===== src/rtl/fp32_uart_tx_if.sv =====
// Handshake bundle between the MAC result producer and the FP32 UART transmitter.
// Latency: none, this is wiring only.
// Backpressure: the producer holds tx_vld/tx_dat until a cycle where tx_rdy is high.
interface fp32_uart_tx_if #(
  parameter int W = 32
);
  logic         tx_vld;
  logic [W-1:0] tx_dat;
  logic         tx_rdy;
  logic         tx_done;

  modport master (output tx_vld, output tx_dat, input tx_rdy, input tx_done);
  modport slave  (input tx_vld, input tx_dat, output tx_rdy, output tx_done);
endinterface


===== src/rtl/fp32_uart_tx.sv =====
// Serialises one FP32 word as NUM_BYTES 8N1 frames, byte 0 first and LSB first within each byte.
// Latency: the start bit begins the cycle after accept; tx_done pulses NUM_BYTES*10*CLKS_PER_BIT cycles after accept.
// Backpressure: tx_rdy drops on the accept edge and returns the cycle after the done pulse; input changes while busy are ignored.
module fp32_uart_tx #(
  parameter int CLKS_PER_BIT = 443,
  parameter int NUM_BYTES    = 4
) (
  input  logic          CLK_I,
  input  logic          RSTL_I,
  fp32_uart_tx_if.slave tx_if,
  output logic          UART_TX_O
);
  localparam int DW     = 8 * NUM_BYTES;
  localparam int CNT_W  = (CLKS_PER_BIT > 1) ? $clog2(CLKS_PER_BIT) : 1;
  localparam int BYTE_W = (NUM_BYTES > 1) ? $clog2(NUM_BYTES) : 1;
  localparam logic [CNT_W-1:0]  CNT_LAST  = CNT_W'(CLKS_PER_BIT - 1);
  localparam logic [BYTE_W-1:0] BYTE_LAST = BYTE_W'(NUM_BYTES - 1);

  typedef enum logic [2:0] {
    S_IDLE  = 3'd0,
    S_START = 3'd1,
    S_DATA  = 3'd2,
    S_STOP  = 3'd3,
    S_DONE  = 3'd4
  } state_t;

  state_t             state_q;
  logic [CNT_W-1:0]   clk_cnt_q;
  logic [2:0]         bit_q;
  logic [BYTE_W-1:0]  byte_q;
  logic [DW-1:0]      shift_q;
  logic               tx_q;
  logic               rdy_q;
  logic               done_q;
  logic               bit_end_d;

  // The current bit period ends on this cycle.
  assign bit_end_d = (clk_cnt_q == CNT_LAST);

  assign UART_TX_O     = tx_q;
  assign tx_if.tx_rdy  = rdy_q;
  assign tx_if.tx_done = done_q;

  // Frame sequencer; every output is produced here so nothing combinational reaches the pins.
  // The shift register always presents the next data bit at bit 0, which yields byte 0 first, LSB first.
  always_ff @(posedge CLK_I or negedge RSTL_I) begin
    if (!RSTL_I) begin
      state_q   <= S_IDLE;
      clk_cnt_q <= '0;
      bit_q     <= '0;
      byte_q    <= '0;
      shift_q   <= '0;
      tx_q      <= 1'b1;
      rdy_q     <= 1'b1;
      done_q    <= 1'b0;
    end else begin
      case (state_q)
        S_IDLE: begin
          tx_q      <= 1'b1;
          rdy_q     <= 1'b1;
          done_q    <= 1'b0;
          clk_cnt_q <= '0;
          bit_q     <= '0;
          byte_q    <= '0;
          if (tx_if.tx_vld && rdy_q) begin
            shift_q <= tx_if.tx_dat;
            rdy_q   <= 1'b0;
            tx_q    <= 1'b0;
            state_q <= S_START;
          end
        end
        S_START: begin
          if (bit_end_d) begin
            clk_cnt_q <= '0;
            bit_q     <= '0;
            tx_q      <= shift_q[0];
            shift_q   <= shift_q >> 1;
            state_q   <= S_DATA;
          end else begin
            clk_cnt_q <= clk_cnt_q + CNT_W'(1);
          end
        end
        S_DATA: begin
          if (bit_end_d) begin
            clk_cnt_q <= '0;
            if (bit_q == 3'd7) begin
              bit_q   <= '0;
              tx_q    <= 1'b1;
              state_q <= S_STOP;
            end else begin
              bit_q   <= bit_q + 3'd1;
              tx_q    <= shift_q[0];
              shift_q <= shift_q >> 1;
            end
          end else begin
            clk_cnt_q <= clk_cnt_q + CNT_W'(1);
          end
        end
        S_STOP: begin
          if (bit_end_d) begin
            clk_cnt_q <= '0;
            if (byte_q == BYTE_LAST) begin
              byte_q  <= '0;
              tx_q    <= 1'b1;
              done_q  <= 1'b1;
              state_q <= S_DONE;
            end else begin
              // Next frame follows immediately with its start bit.
              byte_q  <= byte_q + BYTE_W'(1);
              tx_q    <= 1'b0;
              state_q <= S_START;
            end
          end else begin
            clk_cnt_q <= clk_cnt_q + CNT_W'(1);
          end
        end
        S_DONE: begin
          clk_cnt_q <= '0;
          bit_q     <= '0;
          byte_q    <= '0;
          shift_q   <= '0;
          tx_q      <= 1'b1;
          done_q    <= 1'b0;
          rdy_q     <= 1'b1;
          state_q   <= S_IDLE;
        end
        default: begin
          clk_cnt_q <= '0;
          bit_q     <= '0;
          byte_q    <= '0;
          shift_q   <= '0;
          tx_q      <= 1'b1;
          done_q    <= 1'b0;
          rdy_q     <= 1'b1;
          state_q   <= S_IDLE;
        end
      endcase
    end
  end
endmodule

===== src/flat_wrapper.sv =====
// flat-port wrapper written by rule: the top's interface ports become plain ports
module fp32_uart_tx_flat 
#(
  parameter int CLKS_PER_BIT = 443,
  parameter int NUM_BYTES    = 4
)
  (CLK_I, RSTL_I, UART_TX_O, tx_if_tx_vld, tx_if_tx_dat, tx_if_tx_rdy, tx_if_tx_done);
  fp32_uart_tx_if tx_if_i ();
  input  logic CLK_I;
  input  logic RSTL_I;
  output logic UART_TX_O;
  input wire logic [$bits(tx_if_i.tx_vld)-1:0] tx_if_tx_vld;
  input wire logic [$bits(tx_if_i.tx_dat)-1:0] tx_if_tx_dat;
  output wire logic [$bits(tx_if_i.tx_rdy)-1:0] tx_if_tx_rdy;
  output wire logic [$bits(tx_if_i.tx_done)-1:0] tx_if_tx_done;
  assign tx_if_i.tx_vld = tx_if_tx_vld;
  assign tx_if_i.tx_dat = tx_if_tx_dat;
  assign tx_if_tx_rdy = tx_if_i.tx_rdy;
  assign tx_if_tx_done = tx_if_i.tx_done;
  fp32_uart_tx #(.CLKS_PER_BIT(CLKS_PER_BIT), .NUM_BYTES(NUM_BYTES)) u_core (.CLK_I(CLK_I), .RSTL_I(RSTL_I), .tx_if(tx_if_i), .UART_TX_O(UART_TX_O));
endmodule

===== config.mk =====
export PLATFORM = asap7
export DESIGN_NAME = fp32_uart_tx_flat
export DESIGN_NICKNAME = d
export VERILOG_FILES = /design/src/rtl/fp32_uart_tx_if.sv /design/src/rtl/fp32_uart_tx.sv /design/src/flat_wrapper.sv
export SDC_FILE = /design/constraint.sdc
export NUM_CORES = 1
export LEC_CHECK = 0
export ABC_AREA = 1
export ABC_CLOCK_PERIOD_IN_PS = 246
export BUFFER_PORTS_ARGS = -buffer_cell BUFx2_ASAP7_75t_R
export CAP_MARGIN = 20
export CORE_AREA = 2 2 14.1 10.7
export CORNER = BC
export CTS_CLUSTER_DIAMETER = 30
export DETAILED_ROUTE_END_ITERATION = 10
export DIE_AREA = 0 0 16.1 12.7
export PLACE_DENSITY_LB_ADDON = 0.08
export SYNTH_ARGS = -nofsm -noshare
export SYNTH_HDL_FRONTEND = slang
export SYNTH_SLANG_ARGS = --single-unit

===== constraint.sdc =====
# times in ps, capacitances in fF
create_clock -name CLK_I -period 246 [get_ports CLK_I]
set_input_delay 0 -clock CLK_I [delete_from_list [all_inputs] [get_ports CLK_I]]
set_output_delay 0 -clock CLK_I [all_outputs]
set_load 0.5 [all_outputs]

# [Word-level counts from Yosys, hierarchy flattened]
# Cells that the tools add are included.
[totals] out_inout_bits=3 reg_bits=52 word_cells=68 inputBits=35
[classes] addsub=3 mux=32 reduce_logical=10 eq_ne=13 bitwise=2
[op_table] op="32-bit two-way mux" count=4
[op_table] op="32-bit case mux with 4 select lines" count=1
[op_table] op="3-bit two-way mux" count=9
[op_table] op="9-bit two-way mux" count=2
[op_table] op="2-bit by 1-bit != test with 1-bit output, second input constant" count=6
[op_table] op="3-bit case mux with 4 select lines" count=1
[op_table] op="5-bit AND reduction" count=2
[op_table] op="9-bit by 1-bit adder with 9-bit output, second input constant" count=1
[op_table] op="9-bit equality test, second input constant" count=1
[op_table] op="3-bit case mux with 3 select lines" count=1
[op_table] op="3-bit AND reduction" count=3
[op_table] op="1-bit two-way mux" count=8
[op_table] op="3-bit by 2-bit equality test with 1-bit output, second input constant" count=2
[op_table] op="2-bit two-way mux" count=2
[op_table] op="1-bit case mux with 2 select lines" count=2
[op_table] op="1-bit case mux with 4 select lines" count=1
[op_table] op="2-bit case mux with 2 select lines" count=1
[op_table] op="3-bit by 1-bit adder with 3-bit output, second input constant" count=1
[op_table] op="3-bit by 1-bit equality test with 1-bit output, second input constant" count=1
[op_table] op="3-bit equality test, second input constant" count=1
[op_table] op="3-bit logical NOT" count=1
[op_table] op="3-bit OR reduction" count=1
[op_table] op="2-bit by 1-bit adder with 2-bit output, second input constant" count=1
[op_table] op="2-bit equality test, second input constant" count=1
[op_table] op="other kinds (5)" count=6

# [Logic depth before layout (Yosys ltp)]
# Gate-level depths: netlist (run 1).
[logic_depth] ltp_word=4 ltp_mapped=9 depth_no_buf=8

# [Least setup slack after synthesis (run 1)]
# OpenSTA, ideal clock, no wires.
[synth_path] path_kind="reg2reg" start="reg u_core.state_q[2]" end="reg u_core.shift_q[24]" arrival_time_ps=177.8 setup_slack_ps=53.3 synth_period_minus_slack_ps=192.7 stages_incl_launch_ff=9 required_time_ps=231.1 cell_sequence="DFFASRHQNx1 > AND2x4 > NAND2x2 > OAI21x1 > AOI21x1 > BUFx6f > BUFx12f > NAND3x1 > NAND2x2"
[synth_between] elab_chain_cells=3 elab_cells_between_ends=11 cone_classes="7 x eq/ne; 1 x mux; 1 x bitwise; 2 x reduce/logical"
[synth_lines] item="start, declared" line_no="fp32_uart_tx.sv:27" source="state_t state_q;"
[synth_lines] item="start signal, assigned" line_no="fp32_uart_tx.sv:48" source="state_q <= S_IDLE;"
[synth_lines] item="start signal, assigned" line_no="fp32_uart_tx.sv:69" source="state_q <= S_START;"
[synth_lines] item="start signal, assigned" line_no="fp32_uart_tx.sv:78" source="state_q <= S_DATA;"
[synth_lines] item="3-bit by 2-bit equality test with 1-bit output (tied with other cells)" line_no="fp32_uart_tx.sv:57" source="case (state_q)"
[synth_lines] item="2-bit != test (no line) (tied with other cells)"
[synth_lines] item="5-bit AND reduction (no line)"
[synth_lines] item="end signal, assigned" line_no="fp32_uart_tx.sv:66" source="shift_q <= tx_if.tx_dat;"
[synth_lines] item="end signal, assigned" line_no="fp32_uart_tx.sv:77" source="shift_q <= shift_q >> 1;"
[synth_lines] item="end signal, assigned" line_no="fp32_uart_tx.sv:93" source="shift_q <= shift_q >> 1;"
[synth_lines] item="end, declared" line_no="fp32_uart_tx.sv:31" source="logic [DW-1:0] shift_q;"
# Several ways; a longest one is shown, not always the timed one.
# A chain may end at the register's enable or synchronous reset.

# [Worst setup path after layout (run 1)]
[layout_path] start="reg u_core.state_q[2]" end="reg u_core.shift_q[8]"
# Same word-level chain as after synthesis.

==> out/results.ini, run 1 <==
[run_status]
outcome=complete, no violations

[critical_path]
startpoint_type=flip-flop
path_class=reg -> reg
required_ps=279
r2r_cells=7
arrival_ps=270
path_max_fanout=31
worstSetupEndpointType=flip-flop

[drt]
finalWirelength_um=964
wl_m2_um=415
drcViolationCount=0
wl_m4_um=70
m3_length_um=450
ant_nets=0
dr.pass1.iters=4
drt_iter0_markers=52
wl_per_cell_um=1.61
vias=3675
vias_per_cell=6.13

[cts]
htree_levels=2
tritoncts=built
cts-resized-gates=0
postCtsSetupBuffers=0
clockBufferDepth=2
numCtsBuffers=5
clk_pin_slew_ps=23
clock_latency_ps=45
clockRootBuffer=BUFx4
clock_sinks=52
cts_hold_buf=71

[global_route]
m3_usage_pct=11.6
grt.busiest_layer=M2
grtUsagem2_pct=14.3
grt_pass1_vias=3634
grt_max_degree=36
grt_util_m4_pct=1.86
grt_pass1_wl_mm=1.67
groute.usage.overall_pct=6.00
grt_remaining_overflow=0

[min_path]
hold_path.class=in -> reg
min_delay_path_depth=6

[timing]
finalSetupViolations=0
fin_setup_tns_ps=0
final_hold_viol_count=0
period_share_pct=96.2
final_max_slew_viol_count=0
min_period_ps=237
max_slew_margin_pct=61.0
fmax_mhz=4230
fin_ws_ps=9.38
tightestPinTransition_ps=125
rsz0062_at_grt=no
fin_skew_ps=3.75
holdWs_ps=0.967

[pwr]
irDropWorstVdd_mv=13.1
leakage_nw=32.3
p_per_area_mw_per_mm2=32400

[layout]
drive_above_1_share_pct=32.9
syn_to_final_growth_pct=19.4
antenna_cells=0
final_nets=572

[floorplanning]
die_x_um=16.1
die_area_um2=204
start_util_pct=54.4
die_h_um=12.7
num_io_pins=38
fp-row-count=31
core_um2=101

[yosys]
synth_warnings=1
yosysSeqAreaShare_pct=35.9
syn_inst=381
syn_area_um2=54.9
syn_area_per_cell_um2=0.144
ys_types=31
synth-seq-cells=52

[placement]
port_buffers=37
place_hpwl_um=665
gp_congestion=0.527
place_ws_ps=33.3

[flow_run]
drv_cap=0

[layer usage]
metal	part of all wire (%)	vias to the layer above
M1	-	1459
M2	43	2054
M3	47	134
M4	7.3	28
M5	2.8	0
M6	0	0
M7	0	-
[sequential cells by signal (all words and copies together) (netlist names)]
name                  flops
u_core.UART_TX_O          1
u_core.bit_q              3
u_core.byte_q             2
u_core.clk_cnt_q          9
u_core.shift_q           32
u_core.state_q            3
u_core.tx_if.tx_done      1
u_core.tx_if.tx_rdy       1
[worst max-delay path, cell delays in order, from the launching register on]
cell         delay (ps)
DFFASRHQNx1          60
AND2x4               25
NAND2x2              16
OAI21x1              19
AOI21x1              15
BUFx6f               22
NAND3x1              21
NAND2x2              11
[where the power goes]
| part | switching (mW) | internal (mW) | total [mW] |
|---|---|---|---|
| logic | 0.948 | 0.463 | 1.41 |
| clock network | 0.110 | 0.0728 | 0.183 |
| registers | 0.0967 | 0.432 | 0.529 |
| total | 1.15 | 0.967 | 2.12 |
[logic make-up (layout without fill, tap and decap cells)]
kind of cell	count (synthesis)	after routing	share of synthesized area [%]
flip-flops	52	52	35.9
AO/OA/AOI/OAI	85	85	17.8
buffers and inverters	77	183	10.7
XOR/XNOR	1	1	0.292
other	1	52	0.0797
AND/OR/NAND/NOR	165	165	35.2
[final timing paths]
path | start | endpoint | slack [ps]
max | u_core.state_q[2] | u_core.shift_q[8] | 9
min | tx_if_tx_dat[3] | u_core.shift_q[3] | 1
max reg2reg | u_core.state_q[2] | u_core.shift_q[8] | 9
min reg2reg | u_core.tx_if.tx_rdy | u_core.tx_if.tx_rdy | 41
max in group asynchronous | RSTL_I | u_core.state_q[2] | 181
min in group asynchronous | RSTL_I | u_core.tx_if.tx_rdy | 7
[metrics by stage]
stage | utilization [%] | instance area [µm²] | total power [mW] | cells
after global placement | 59.0 | 59.5 | 1.92 | 521
after CTS | 65.0 | 65.5 | 2.13 | 600
final | 65.0 | 65.5 | 2.12 | 600
after global routing | 65.0 | 65.5 | 2.21 | 600
after detailed placement | 59.0 | 59.5 | 1.93 | 521
after floorplan | - | 57.1 | 1.95 | 432
[final cells by class]
class	instances	area (µm²)
fillers	559	35.3
well taps	62	1.81
inverters	56	2.60
tie cells	52	2.27
multi-input cells	251	29.3
flip-flops and latches	52	19.7
clock buffers	6	0.685
repair buffers	119	9.01
clock inverters	2	0.175
[placed cells by master (no fill, tap or decap), types with 8 or more instances in the layout]
| cell | n |
|---|---|
| NAND3x1 | 35 |
| DFFASRHQNx1 | 52 |
| OAI21x1 | 71 |
| NAND2x1 | 56 |
| INVx1 | 50 |
| NOR2x1 | 21 |
| BUFx3 | 8 |
| NAND2x2 | 32 |
| TIEHIx1 | 52 |
| BUFx2 | 108 |
| AND3x1 | 9 |
[cell usage after synthesis, drive strengths merged]
master	n	area, µm²
NOR3	1	0.160
OR3	2	0.175
AOI21	6	0.700
AOI22	1	0.146
DFFASRHQN	52	19.7
NOR2	23	2.13
OAI21	71	8.28
TIEHI	1	0.0437
NAND2	88	9.56
OR2	1	0.0875
XNOR2	1	0.160
AO21	4	0.350
NAND3	36	5.90
OR4	1	0.102
AND2	4	0.408
BUF	21	3.25
INV	56	2.60
AND3	9	0.787
OA21	3	0.306
No activity file was read; power rests on OpenSTA's default activity.
==> run 2: changes to the inputs <==
Settings changed: REMOVE_ABC_BUFFERS set to 1.
==> run 2 against run 1 <==
Against the previous run:
- maximum frequency increased by 8.0%
- sequential cell count unchanged
- clock power barely moved
- non-clock buffer count decreased by 8
- worst hold slack improved by 0.80 ps
- clock skew decreased by 0.57 ps
- routed wire length is 1.5% higher
- first-iteration DRC count up 15%
- cell area is 0.80% lower
- worst setup slack improved by 17 ps
- utilization decreased by 0.52 points
- largest power group unchanged
- highest routed layer unchanged
==> out/results.ini, run 2 (synthesized netlist as in run 1, its figures left out) <==
[timing]
finalSetupViolations=0  ; unchanged
max_slew_margin_pct=59.4  ; was 61.0%
final_max_slew_viol_count=0  ; unchanged
min_period_ps=219  ; was 237 ps
rsz0062_at_grt=no  ; unchanged
fin_skew_ps=3.19  ; was 3.75 ps
final_hold_viol_count=0  ; unchanged
tightestPinTransition_ps=130  ; was 125 ps
holdWs_ps=1.77  ; was 0.967 ps
period_share_pct=89.1  ; was 96.2%
fin_setup_tns_ps=0  ; unchanged
fmax_mhz=4560  ; was 4230 MHz

[min_path]
min_delay_path_depth=6  ; unchanged
hold_path.class=in -> reg  ; unchanged
min_from=tx_if_tx_dat[0]  ; was tx_if_tx_dat[3]
min_delay_worst_endpoint=u_core.shift_q[0]  ; was u_core.shift_q[3]

[floorplanning]
fp-row-count=31  ; unchanged
die_x_um=16.1  ; unchanged
start_util_pct=54.4  ; unchanged
die_area_um2=204  ; unchanged
die_h_um=12.7  ; unchanged
core_um2=101  ; unchanged
num_io_pins=38  ; unchanged

[layout]
largest_reg_flops=32  ; unchanged
syn_to_final_growth_pct=18.5  ; was 19.4%
drive_above_1_share_pct=31.8  ; was 32.9%
final_cell_mix=BUFx2, OAI21x1, NAND2x1, DFFASRHQNx1, TIEHIx1  ; unchanged
final_nets=564  ; was 572
reg_top3=u_core.shift_q: 32 flops, u_core.clk_cnt_q: 9 flops  ; unchanged
final_common_cell=BUFx2  ; unchanged
nFillCells=579  ; was 559
final_cells=591  ; was 600
regMostFlops=u_core.shift_q  ; unchanged
antenna_cells=0  ; unchanged

[cts]
clock_sinks=52  ; unchanged
htree_levels=2  ; unchanged
tritoncts=built  ; unchanged
clock_latency_ps=44  ; was 45 ps
clk_pin_slew_ps=21  ; was 23 ps
cts-resized-gates=0  ; unchanged
clockRootBuffer=BUFx4  ; unchanged
clockBufferDepth=2  ; unchanged
numCtsBuffers=5  ; unchanged
postCtsSetupBuffers=0  ; unchanged

[drt]
wl_per_cell_um=1.65  ; was 1.61 µm
drt_iter0_markers=60  ; was 52
drcViolationCount=0  ; unchanged
vias_per_cell=6.07  ; was 6.13
dr.pass1.iters=3  ; was 4
vias=3588  ; was 3675
ant_nets=0  ; unchanged
finalWirelength_um=978  ; was 964 µm

[critical_path]
worstSetupEndpointType=flip-flop  ; unchanged
path_class=reg -> reg  ; unchanged
startpoint_type=flip-flop  ; unchanged
required_ps=277  ; was 279 ps
r2r_start=u_core.state_q[1]  ; was u_core.state_q[2]
r2r_end=u_core.shift_q[6]  ; was u_core.shift_q[8]
arrival_ps=250  ; was 270 ps
path_max_fanout=17  ; was 31
timing.reg2reg.setup_slack_ps=27  ; was 9 ps
r2r_cells=7  ; unchanged

[placement]
place_hpwl_um=683  ; was 665 µm
gp_congestion=0.521  ; was 0.527
port_buffers=37  ; unchanged
dp.cells=520  ; was 521

[pwr]
p_per_area_mw_per_mm2=32600  ; was 32400 mW/mm²
irDropWorstVdd_mv=11.0  ; was 13.1 mV
leakage_nw=32.0  ; was 32.3 nW

[global_route]
grt_pass1_vias=3289  ; was 3634
grt_pass1_wl_mm=1.64  ; was 1.67 mm
grt_max_degree=37  ; was 36
groute.usage.overall_pct=6.05  ; was 6.00%
grt_remaining_overflow=0  ; unchanged

[flow_run]
drv_cap=0  ; unchanged

[run_status]
outcome=complete, no violations  ; unchanged

## run 2: changes by cell type in the layout (fill, tap and decap cells not counted), sizes merged
| cell | delta |
|---|---|
| INV | -2 |
| BUF | -7 |
## run 2: how the worst max path moves through the flow
| stage | slack (ps) | endpoint | from | cells after the start |
|---|---|---|---|---|
| floorplan | -191 | u_core.shift_q[0] | u_core.state_q[1] | 5 |
| global placement | 37 | u_core.shift_q[5] | u_core.state_q[2] | 7 |
| detailed placement | 34 | u_core.shift_q[5] | u_core.state_q[2] | 7 |
| CTS | 30 | u_core.shift_q[7] | u_core.state_q[2] | 7 |
| global route | 20 | u_core.shift_q[6] | u_core.state_q[2] | 7 |
| finish | 27 | u_core.shift_q[6] | u_core.state_q[1] | 7 |
## run 2: routing by layer
| layer | global-route usage (%) | wire, µm | vias to the layer above | share of wire [%] |
|---|---|---|---|---|
| M4 | 1.82 | 76 | 25 | 7.8 |
| M2 | 15.2 | 432 | 1968 | 44 |
| M7 | 0 | 0 | - | 0 |
| M5 | 1.45 | 27 | 0 | 2.8 |
| M1 | - | - | 1442 | - |
| M6 | 0 | 0 | 0 | 0 |
| M3 | 11.0 | 442 | 153 | 45 |
## run 2: through the flow
stage / cell area, µm² / power [mW] / util (%) / worst slack, ps
3_5_place_dp: 59.5 / 1.93 / 59.0 / 33.6
3_3_place_gp: 59.5 / 1.92 / 59.0 / 37.4
5_1_grt: 65.0 / 2.21 / 64.5 / 19.6
2_1_floorplan: 53.8 / 1.76 / - / -191
4_1_cts: 65.0 / 2.13 / 64.5 / 29.9
6_report: 65.0 / 2.12 / 64.5 / 26.9
## run 2: area by class of cell
type | instances | area (µm²) | area share [%]
repair buffers | 111 | 8.53 | 13.1
well taps | 62 | 1.81 | 2.78
tie cells | 52 | 2.27 | 3.50
inverters | 56 | 2.60 | 3.99
multi-input cells | 251 | 29.3 | 45.0
clock buffers | 7 | 0.816 | 1.26
flip-flops and latches | 52 | 19.7 | 30.3
## run 2: worst max-delay path: stages (launching register included)
cell and delay (ps):
DFFASRHQNx1 60, INVx2 19, NAND2x2 22, OAI21x1 19
AOI21x1 15, BUFx3 34, NAND3x1 17, NAND2x2 10
## run 2: timing repair
item / CTS / global route
hold buffers: 64 / 0
hold endpoints to repair: 70 / 0
setup endpoints to repair: 0 / 0
## run 2: power by group
part | total (mW) | internal, mW | switching, mW
Clock | 0.181 | 0.0818 | 0.0994
Sequential | 0.529 | 0.432 | 0.0970
Combinational | 1.41 | 0.459 | 0.951
Total | 2.12 | 0.973 | 1.15
